$ cat src/rtl/fwd_pkg.sv
// Shared definitions for the forwarding scoreboard: default widths, entry layout
// and the hard-wired zero register.
package fwd_pkg;

    localparam int unsigned FWD_AW = 5;
    localparam int unsigned FWD_DW = 32;
    localparam int unsigned FWD_TW = 2;

    localparam logic [FWD_AW-1:0] REG_ZERO = '0;

    typedef struct packed {
        logic              valid;
        logic [FWD_AW-1:0] a3;
        logic [FWD_DW-1:0] wd;
        logic              wd_ok;
        logic [FWD_TW-1:0] tnew;
    } fwd_entry_t;

endpackage

$ cat src/rtl/fwd_port_lookup.sv
// One decode read port: youngest-match priority search over the in-flight entries,
// yielding forwarded data, hit/pending flags and this port's stall term.
module fwd_port_lookup
    import fwd_pkg::*;
#(
    parameter int unsigned STAGES = 3,
    parameter int unsigned AW     = FWD_AW,
    parameter int unsigned DW     = FWD_DW,
    parameter int unsigned TW     = FWD_TW
) (
    input  logic [STAGES-1:0]    i_valid,
    input  logic [STAGES*AW-1:0] i_a3,
    input  logic [STAGES*DW-1:0] i_wd,
    input  logic [STAGES-1:0]    i_wd_ok,
    input  logic [STAGES*TW-1:0] i_tnew,
    input  logic [AW-1:0]        i_rd_addr,
    input  logic [TW-1:0]        i_rd_tuse,
    input  logic [DW-1:0]        i_rf_data,
    output logic                 o_hit,
    output logic                 o_pending,
    output logic                 o_stall,
    output logic [DW-1:0]        o_data
);

    logic          w_match;
    logic          w_ok;
    logic [DW-1:0] w_wd;
    logic [TW-1:0] w_tnew;

    always_comb begin
        w_match = 1'b0;
        w_ok    = 1'b0;
        w_wd    = '0;
        w_tnew  = '0;
        // Scan oldest to youngest so the lowest stage index overwrites older matches.
        for (int k = STAGES - 1; k >= 0; k--) begin
            if (i_valid[k] && (i_a3[k*AW +: AW] == i_rd_addr) && (i_rd_addr != AW'(REG_ZERO))) begin
                w_match = 1'b1;
                w_ok    = i_wd_ok[k];
                w_wd    = i_wd[k*DW +: DW];
                w_tnew  = i_tnew[k*TW +: TW];
            end
        end
    end

    always_comb begin
        o_hit     = w_match && w_ok;
        o_pending = w_match && !w_ok;
        o_stall   = w_match && (w_tnew > i_rd_tuse);
        o_data    = o_hit ? w_wd : i_rf_data;
    end

endmodule

$ cat src/rtl/fwd_scoreboard.sv
// Forwarding scoreboard: shifts issued register writes through the post-decode
// stages, captures late results, serves decode read ports and drives write-back.
module fwd_scoreboard
    import fwd_pkg::*;
#(
    parameter int unsigned STAGES = 3,
    parameter int unsigned NREAD  = 2,
    parameter int unsigned DW     = FWD_DW,
    parameter int unsigned AW     = FWD_AW,
    parameter int unsigned TW     = $clog2(STAGES + 1)
) (
    input  logic                clk,
    input  logic                reset,
    input  logic                issue_valid,
    input  logic [AW-1:0]       issue_a3,
    input  logic [TW-1:0]       issue_tnew,
    input  logic [DW-1:0]       issue_wd,
    input  logic                issue_wd_ok,
    input  logic [STAGES-1:0]   res_valid,
    input  logic [STAGES*DW-1:0] res_data,
    input  logic [NREAD*AW-1:0] rd_addr,
    input  logic [NREAD*TW-1:0] rd_tuse,
    input  logic [NREAD*DW-1:0] rf_data,
    output logic [NREAD*DW-1:0] fwd_data,
    output logic [NREAD-1:0]    fwd_hit,
    output logic [NREAD-1:0]    fwd_pending,
    output logic                stall,
    output logic                wb_en,
    output logic [AW-1:0]       wb_a3,
    output logic [DW-1:0]       wb_wd,
    output logic                err
);

    logic [STAGES-1:0] r_valid;
    logic [STAGES-1:0] r_wd_ok;
    logic [AW-1:0]     r_a3   [STAGES];
    logic [DW-1:0]     r_wd   [STAGES];
    logic [TW-1:0]     r_tnew [STAGES];
    logic              r_err;

    logic [STAGES*AW-1:0] w_a3_flat;
    logic [STAGES*DW-1:0] w_wd_flat;
    logic [STAGES*TW-1:0] w_tnew_flat;
    logic [STAGES-2:0]    w_capture;
    logic [NREAD-1:0]     w_port_stall;
    logic                 w_issue_ok;
    logic                 w_unused_last_res;

    always_comb begin
        w_a3_flat   = '0;
        w_wd_flat   = '0;
        w_tnew_flat = '0;
        for (int k = 0; k < STAGES; k++) begin
            w_a3_flat[k*AW +: AW]   = r_a3[k];
            w_wd_flat[k*DW +: DW]   = r_wd[k];
            w_tnew_flat[k*TW +: TW] = r_tnew[k];
        end
    end

    assign w_issue_ok = issue_valid && !stall && (issue_a3 != AW'(REG_ZERO));
    // Only the first result for a not-yet-ready entry is taken.
    assign w_capture  = r_valid[STAGES-2:0] & ~r_wd_ok[STAGES-2:0] & res_valid[STAGES-2:0];
    // The last stage has no successor to capture into.
    assign w_unused_last_res = ^{res_valid[STAGES-1], res_data[STAGES*DW-1 -: DW]};

    always_ff @(posedge clk) begin
        if (reset) begin
            r_valid <= '0;
            r_wd_ok <= '0;
            r_err   <= 1'b0;
            for (int k = 0; k < STAGES; k++) begin
                r_a3[k]   <= '0;
                r_wd[k]   <= '0;
                r_tnew[k] <= '0;
            end
        end else begin
            if (w_issue_ok) begin
                r_valid[0] <= 1'b1;
                r_a3[0]    <= issue_a3;
                r_wd[0]    <= issue_wd;
                r_wd_ok[0] <= issue_wd_ok;
                r_tnew[0]  <= issue_tnew;
            end else begin
                r_valid[0] <= 1'b0;
                r_a3[0]    <= '0;
                r_wd[0]    <= '0;
                r_wd_ok[0] <= 1'b0;
                r_tnew[0]  <= '0;
            end
            for (int k = 0; k < STAGES - 1; k++) begin
                r_valid[k+1] <= r_valid[k];
                r_a3[k+1]    <= r_a3[k];
                r_tnew[k+1]  <= (r_tnew[k] == '0) ? '0 : r_tnew[k] - TW'(1);
                if (w_capture[k]) begin
                    r_wd[k+1]    <= res_data[k*DW +: DW];
                    r_wd_ok[k+1] <= 1'b1;
                end else begin
                    r_wd[k+1]    <= r_wd[k];
                    r_wd_ok[k+1] <= r_wd_ok[k];
                end
            end
            if (r_valid[STAGES-1] && !r_wd_ok[STAGES-1]) begin
                r_err <= 1'b1;
            end
        end
    end

    for (genvar i = 0; i < NREAD; i++) begin : g_port
        fwd_port_lookup #(
            .STAGES (STAGES),
            .AW     (AW),
            .DW     (DW),
            .TW     (TW)
        ) u_lookup (
            .i_valid   (r_valid),
            .i_a3      (w_a3_flat),
            .i_wd      (w_wd_flat),
            .i_wd_ok   (r_wd_ok),
            .i_tnew    (w_tnew_flat),
            .i_rd_addr (rd_addr[i*AW +: AW]),
            .i_rd_tuse (rd_tuse[i*TW +: TW]),
            .i_rf_data (rf_data[i*DW +: DW]),
            .o_hit     (fwd_hit[i]),
            .o_pending (fwd_pending[i]),
            .o_stall   (w_port_stall[i]),
            .o_data    (fwd_data[i*DW +: DW])
        );
    end

    assign stall = |w_port_stall;
    assign wb_en = r_valid[STAGES-1];
    assign wb_a3 = r_a3[STAGES-1];
    assign wb_wd = r_wd[STAGES-1];
    assign err   = r_err;

endmodule

$ cat config.mk
export PLATFORM = asap7
export DESIGN_NAME = fwd_scoreboard
export DESIGN_NICKNAME = d
export VERILOG_FILES = /design/src/rtl/fwd_pkg.sv /design/src/rtl/fwd_port_lookup.sv /design/src/rtl/fwd_scoreboard.sv
export SDC_FILE = /design/constraint.sdc
export NUM_CORES = 1
export LEC_CHECK = 0
export BUFFER_PORTS_ARGS = -buffer_cell BUFx4_ASAP7_75t_R
export CAP_MARGIN = 20
export CORE_UTILIZATION = 46
export CORNER = WC
export CTS_CLUSTER_DIAMETER = 20
export DETAILED_ROUTE_END_ITERATION = 10
export PLACE_DENSITY = 0.78
export SYNTH_ARGS = -nofsm -noshare
export SYNTH_HDL_FRONTEND = slang
export SYNTH_SLANG_ARGS = --single-unit
$ cat constraint.sdc
# times in ps, capacitances in fF
create_clock -name clk -period 460 [get_ports clk]
set_clock_uncertainty 15 [all_clocks]
set_input_delay 0 -clock clk [delete_from_list [all_inputs] [get_ports clk]]
set_output_delay 0 -clock clk [all_outputs]
set_load 0.5 [all_outputs]
# Word-level counts from Yosys, hierarchy flattened
# Memories as Yosys holds them, arrays and structs flattened.
# Index checks and enable logic that the tools add are counted.
[classes]
n_bitwise = 18
addsub = 2
n_reduce_logical = 32
n_eq_ne = 6
muxes = 65
n_lt_le_gt_ge = 2
[ops]
columns = ["cell", "count"]
rows = [
  ["2-to-1 mux 32 bit", 14],
  ["2-to-1 mux 1 bit", 35],
  ["== test 5 bit", 6],
  ["2-to-1 mux 2 bit", 12],
  ["logical AND 1 bit", 21],
  ["2-to-1 mux 5 bit", 4],
  ["nonzero test 5 bit", 3],
  ["OR 1 bit", 14],
  ["bitwise AND 2 bit", 2],
  ["greater-than comparator 2 bit", 2],
  ["logical NOT 1 bit", 4],
  ["logical NOT 2 bit", 2],
  ["OR reduction 2 bit", 2],
  ["subtractor 2 x 1 -> 2 bit, second input constant", 2],
  ["NOT 2 bit", 1],
  ["NOT 1 bit", 1],
]
[word_totals]
reg_bits = 7
ram_bits = 117
memories = 3
word_cells = 132
out_inout_bits = 108
[memory_table]
columns = ["name", "words", "width", "read_ports", "rd_ports_with_merged_regs", "write_ports", "line_no", "source"]
rows = [
  ["r_wd", 3, 32, 3, 0, 3, "fwd_scoreboard.sv:37", "logic [DW-1:0] r_wd [STAGES];"],
  ["r_a3", 3, 5, 3, 0, 3, "fwd_scoreboard.sv:36", "logic [AW-1:0] r_a3 [STAGES];"],
  ["r_tnew", 3, 2, 3, 0, 3, "fwd_scoreboard.sv:38", "logic [TW-1:0] r_tnew [STAGES];"],
]

# Logic depth before layout (Yosys ltp)
# Gate-level depths: netlist (run 1).
[logic_depth]
depth_word = 17
ltp_mapped = 10

# Cells and area by module
# A second synthesis (run 1) with hierarchy kept.
[hier_totals]
hier_cells = 1037
hier_area_um2 = 121.933
[modules_own_cells]
columns = ["mod", "cells_each", "area_each_um2", "instances"]
rows = [
  ["fwd_scoreboard", 487, 67.637, 1],
  ["fwd_port_lookup", 275, 27.148, 2],
]

# Worst setup path after synthesis (run 1)
# Ideal clock, no wire load.
[synth_timing]
path_type = "flip-flop to output port"
from = "memory r_a3[0][2] (netlist bit)"
to = "output port fwd_data[45]"
path_stages_with_launch = 10
path_slack_ps = -64.9
t_arrival_ps = 509.9
path_cell_list = "DFFHQNx1 > AND2x2 > OR4x1 > OR4x1 > OA221x2 > AO21x1 > BUFx4f > BUFx3 > AOI211x1 > AO21x2"
[synth_lines]
columns = ["item", "line_no", "source"]
rows = [
  ["from (decl)", "fwd_scoreboard.sv:36", ""],
  ["to (decl)", "fwd_scoreboard.sv:24", "output logic [NREAD*DW-1:0] fwd_data,"],
]

==> results.py, run 1 <==
metrics = {
    "outcome": {
        "status": "finished, violations left",
        "violations": "setup timing",
    },
    "route": {
        "vias_per_cell": 7.03,
        "drt_pass1_iterations": 4,
        "wl_m2_mm": 1.22,
        "wl_m4_um": 555,
        "via_count": 12100,
        "routed_wirelength_mm": 4.15,
        "drt_iter0_markers": 203,
        "wl_per_cell_um": 2.40,
        "ant_nets": 0,
        "drc_errors": 0,
        "wl_m3_mm": 2.15,
    },
    "cells_and_area": {
        "diodes": 0,
        "final_nets": 1823,
        "stdcell_count": 1727,
        "syn2layout_area_growth_pct": 67.7,
        "drive_gt1_share_pct": 64.7,
    },
    "synthesis": {
        "syn-num-nets": 1110,
        "yosysWarnings": 1,
        "avgSynthCellArea_sq_um": 0.124,
        "synth_flop_cell": "DFFHQNx1",
        "yosys-top-cells-area": "DFFHQNx1 33%, OA211x2 10%, BUFx2 8.9%",
        "ys_ff_latch": 124,
        "synth_top_area_cell": "DFFHQNx1",
        "syn_inst": 890,
        "synth_area_sq_um": 110,
        "synth.cells.most_frequent": "134 x BUFx2, 124 x DFFHQNx1, 102 x NAND2x1",
        "synth_seq_area_share_pct": 32.8,
        "async_flop_share_pct": 0,
        "yosysTopAreaCellShare_pct": 32.8,
        "ys_types": 37,
        "synth_most_common_cell": "BUFx2",
    },
    "placement": {
        "gp_congestion": 0.589,
        "hpwl_mm": 2.44,
        "place.port_buffers": 294,
        "dp_cells": 1237,
    },
    "floorplanning": {
        "die_width_um": 17.5,
        "row_count": 57,
        "start_util_pct": 46.4,
        "core-area_sq_um": 238,
        "fp.dieArea_sq_um": 306,
        "ios": 328,
        "dieHeight_um": 17.5,
    },
    "timing": {
        "setup_slack_ps": -208,
        "rsz0062_at_grt": "yes",
        "relSlewSlack_pct": 38.6,
        "setup_viol": 110,
        "finalCritPeriodShare_pct": 145,
        "hold_violations": 0,
        "tightest_slew_ps": 196,
        "drv_slew": 0,
        "final.min_clock_period_ps": 668,
        "max_freq_mhz": 1500,
    },
    "run": {
        "drv_cap": 0,
    },
    "worst_setup_path": {
        "crit_path_end_kind": "output port",
        "cpMostUsedCell": "BUFx3",
        "start_kind": "register",
        "cp_top_family": "buffers and inverters",
        "cpMaxStageDelayCell": "DFFHQNx1",
        "r2r-start": "r_a3[0][3]$_SDFF_PP0_",
        "timing.critical_path.cells": "BUFx3 > OR2x2 > AND5x2 > AND2x4 > BUFx6f > OAI21x1 > INVx3 > BUFx3 > OA211x2 > AO21x1 > BUFx4",
        "required_ps": 445,
        "cpPeakStageDelay_ps": 101,
        "crit_buf_inv": 5,
        "worstSetupPathType": "register to output port",
        "critPathLaunch": "r_a3[0][0]$_SDFF_PP0_",
        "cp_max_fo": 6,
        "crit_arrival_ps": 653,
    },
    "worst_hold_path": {
        "min_from": "issue_wd[16]",
        "hp-class": "input pin to register",
    },
    "cts": {
        "tritoncts": "built",
        "htreeDepth": 4,
        "clk_path_buf_depth": 2,
        "clockRootBuffer": "BUFx4",
        "cts_sinks": 124,
        "clkLatencyLatePin_ps": 123,
        "path_clk_slew_ps": 22,
        "cts-buffers-inserted": 17,
    },
    "pwr": {
        "power_w": 0.000708,
        "peakVddDrop_uv": 1850,
        "p_leak_nw": 2730,
        "power_density_nw_per_um2": 3830,
    },
    "global_route": {
        "grt_pass1_vias": 10600,
        "grt_overflow": 0,
        "grt_start_max_net_pins": 66,
        "grt_pass1_wl_mm": 5.47,
        "grt_use_total_pct": 14.3,
    },
}
layout make-up:
type                       count  area [sq um]
timing repair buffer         840          76.6
multi-input combinational    538          60.3
fill                         844          52.6
sequential                   124          36.2
clock buffer                  25          4.71
inverter                      82          3.69
tap                          114          3.32
clock inverter                 4         0.292
power by group:
group / internal (W) / switching [W]
Combinational: 0.000111 / 0.0000521
Clock: 0.000165 / 0.000103
Sequential: 0.000264 / 0.0000107
state kept, by name, summed over array words and instances (netlist names):
name     flops
r_wd        96
r_wd_ok      3
err          1
r_tnew       6
r_a3        15
r_valid      3
cell usage in the layout (no fill, tap or decap), types with 4 or more instances in the layout:
master / n
INVx1: 79
BUFx5: 4
BUFx6f: 53
BUFx3: 21
AND4x1: 7
OR4x1: 4
BUFx12f: 13
BUFx2: 477
OR3x1: 6
NAND2x1: 100
XNOR2x2: 8
INVx3: 5
BUFx4: 232
AND3x1: 75
BUFx4f: 47
XOR2x2: 17
BUFx10: 17
OAI22x1: 33
AO21x1: 47
AO21x2: 19
OA21x2: 4
NOR2x1: 17
AO22x1: 32
DFFHQNx1: 124
OA211x2: 97
AOI211x1: 32
AND2x2: 6
final timing paths:
path / end / slack [ps] / cells after the start
min: r_wd[0][16]$_SDFF_PP0_ / 5 / 6
min reg2reg: r_tnew[0][4]$_SDFF_PP0_ / 80 / 1
max: fwd_data[6] / -208 / 11
max reg2reg: r_wd[0][9]$_SDFF_PP0_ / -117 / 11
repair_timing:
item	4_1_cts	5_1_grt
hold buffers	259	169
pin swaps	25	36
endpoints found under the hold margin	121	104
setup buffers	20	5
gates cloned	7	3
setup endpoints to repair	110	110
resized for setup	108	62
cells by family (layout without fill, tap and decap cells):
logic type               after synthesis  count (layout)  synth area share [%]
XOR/XNOR                              25              25                  3.63
adder cells (fa/ha/maj)                2               2                 0.238
flip-flops                           124             124                  32.8
AND/OR/NAND/NOR                      235             235                  19.2
buffers and inverters                228             951                  13.2
AO/OA/AOI/OAI                        276             276                  31.0
stage by stage:
stage          TNS, ps  instance area, sq um  hold WS [ps]  utilization [%]  setup WS, ps
3_5_place_dp     -7916                   141          30.7             59.3         -86.2
5_1_grt         -19690                   185         0.590             77.9          -231
2_1_floorplan    -4073                   111         -9.69                -         -43.8
4_1_cts         -16811                   171         -78.2             71.8          -202
3_3_place_gp     -7459                   141          30.1             59.3         -80.3
6_report        -17813                   185          4.63             77.9          -208
routing by layer:
layer  global-route usage, %  part of all wire [%]  vias to the layer above
M1                         -                     -                     4485
M2                      29.5                    29                     6246
M3                      30.1                    52                     1131
M4                      4.29                    13                      273
M5                      5.51                   5.4                        2
M6                         0                     0                        0
M7                         0                     0                        -
worst min-delay path, delay by kind of cell:
kind | cells | cell delay [ps]
buf+inv | 4 | 117
simple gates | 2 | 44
(Power assumes the default switching activity.)
==> run 2, diff against run 1 <==
- HOLD_SLACK_MARGIN: default -> 12.0
==> run 2 against run 1 <==
The flow still finishes with violations (setup timing); total power up 0.98%; critical path depth fell by 1; sequential share of layout area fell by 0.31 points; cell area increased by 1.6%; utilization grew 1.3 points; die area did not move; worst hold slack better by 11 ps; non-clock buffer count up 41; combinational power grew 3%; clock power barely moved; cell count up 2.4%; first-iteration DRC count up 7.4%; largest cell class unchanged; largest power group unchanged.
==> results.py, run 2 (synthesized netlist as in run 1, its figures left out) <==
metrics = {
    "outcome": {
        "violations": "setup timing",
        "status": "finished, violations left",
    },
    "route": {
        "drt_pass1_iterations": 4,
        "drt_iter0_markers": 218,
        "via_count": 12500,
        "vias_per_cell": 7.06,
        "wl_m4_um": 581,
        "wl_per_cell_um": 2.45,
        "wl_m3_mm": 2.25,
        "routed_wirelength_mm": 4.34,
        "drc_errors": 0,
        "ant_nets": 0,
        "wl_m2_mm": 1.23,
    },
    "floorplanning": {
        "row_count": 57,
        "dieHeight_um": 17.5,
        "core-area_sq_um": 238,
        "die_width_um": 17.5,
        "fp.dieArea_sq_um": 306,
        "ios": 328,
        "start_util_pct": 46.4,
    },
    "timing": {
        "setup_viol": 111,
        "tightest_slew_ps": 242,
        "drv_slew": 0,
        "final.min_clock_period_ps": 673,
        "rsz0062_at_grt": "yes",
        "finalCritPeriodShare_pct": 146,
        "max_freq_mhz": 1490,
        "setup_slack_ps": -213,
        "hold_violations": 0,
        "relSlewSlack_pct": 24.4,
    },
    "cells_and_area": {
        "final_common_cell": "BUFx2",
        "drive_gt1_share_pct": 65.5,
        "largest_reg_flops": 96,
        "max_flop_register": "r_wd",
        "final_cell_mix": "518 x BUFx2, 232 x BUFx4, 124 x DFFHQNx1",
        "diodes": 0,
        "n_fill_cell": 846,
        "syn2layout_area_growth_pct": 70.4,
        "reg.largest.list": "r_wd x96, r_a3 x15, r_tnew x6",
        "fin_util_pct": 79.1,
        "final_nets": 1864,
    },
    "placement": {
        "place_ws_ps": -86.2,
        "place.port_buffers": 294,
        "gp_congestion": 0.589,
        "hpwl_mm": 2.44,
    },
    "worst_setup_path": {
        "worstSetupPathType": "register to output port",
        "crit_arrival_ps": 658,
        "start_kind": "register",
        "cpPeakStageDelay_ps": 98,
        "timing.critical_path.cells": "XOR2x2 > AND4x2 > AO211x2 > OAI22x1 > OAI21x1 > INVx3 > BUFx3 > OA211x2 > AO21x1 > BUFx4",
        "crit_path_end_kind": "output port",
        "cpMaxStageDelayCell": "DFFHQNx1",
        "required_ps": 445,
        "cp_max_fo": 6,
    },
    "worst_hold_path": {
        "hp-class": "input pin to register",
    },
    "cts": {
        "path_clk_slew_ps": 22,
        "cts_sinks": 124,
        "htreeDepth": 4,
        "clkLatencyLatePin_ps": 123,
        "tritoncts": "built",
        "cts-buffers-inserted": 17,
        "clockRootBuffer": "BUFx4",
        "clk_path_buf_depth": 2,
    },
    "global_route": {
        "grt_pass1_vias": 10600,
        "grt_use_total_pct": 14.3,
        "grt_start_max_net_pins": 66,
        "grt_overflow": 0,
        "grt_pass1_wl_mm": 5.47,
    },
    "pwr": {
        "power_density_nw_per_um2": 3800,
        "peakVddDrop_uv": 1900,
        "p_leak_nw": 2770,
    },
    "run": {
        "drv_cap": 0,
    },
}
run 2: cell count changes in the layout (fill, tap and decap cells not counted):
cell / change
BUFx2: +41
run 2: worst paths after layout:
path | from | endpoint | slack, ps | depth (start not counted)
min reg2reg | r_tnew[0][2]$_SDFF_PP0_ | r_tnew[0][4]$_SDFF_PP0_ | 85 | 1
min | res_valid[1] | r_wd_ok[2]$_SDFF_PP0_ | 16 | 7
max | r_a3[0][5]$_SDFF_PN0_ | fwd_data[6] | -213 | 10
max reg2reg | r_a3[0][2]$_SDFF_PP0_ | r_wd[0][6]$_SDFF_PP0_ | -122 | 12
run 2: final cells by class:
cell class | instances | area, sq um | share of cell area (%)
Multi-Input combinational cell | 538 | 60.3 | 32.1
Timing Repair Buffer | 881 | 79.6 | 42.3
Sequential cell | 124 | 36.2 | 19.2
Tap cell | 114 | 3.32 | 1.77
Clock inverter | 4 | 0.292 | 0.155
Clock buffer | 25 | 4.71 | 2.50
Inverter | 82 | 3.69 | 1.96
run 2: repair_timing:
action	in CTS	in global routing
resized for setup	108	62
hold buffers	259	210
setup buffers	20	5
pin swaps	25	36
hold endpoints to repair	121	106
gates cloned	7	3
endpoints found under the setup margin	110	110
run 2: routing by layer:
metal  up-vias  part of all wire [%]  track usage, %
M7           -                 0.092               0
M6           2                     0               0
M5           2                   6.3            5.51
M4         312                    13            4.29
M3        1231                    52            30.1
M2        6363                    28            29.5
M1        4567                     -               -
run 2: per-stage QoR:
stage | hold WS (ps) | power [W] | instances | TNS, ps | cell area (sq um)
after floorplan | -9.69 | 0.000333 | 890 | -4073 | 111
after global placement | 30.1 | 0.000390 | 1237 | -7459 | 141
after detailed placement | 30.7 | 0.000391 | 1237 | -7916 | 141
after CTS | -78.2 | 0.000681 | 1552 | -16811 | 171
after global routing | 13.1 | 0.000727 | 1768 | -19872 | 188
final | 15.7 | 0.000715 | 1768 | -18163 | 188
run 2: critical path: cells and delay by family (launching register included):
kind	cells	cell delay, ps
AOI/OAI and AO/OA	5	202
buffers and inverters	3	115
DFF	1	98
xor gates and xnor gates	1	60
and+or+nand+nor	1	56
run 2: where the power goes:
| part | internal, W | total, W | switching, W |
|---|---|---|---|
| Combinational | 0.000114 | 0.000170 | 0.0000540 |
| Sequential | 0.000264 | 0.000275 | 0.0000107 |
| Clock | 0.000165 | 0.000269 | 0.000104 |
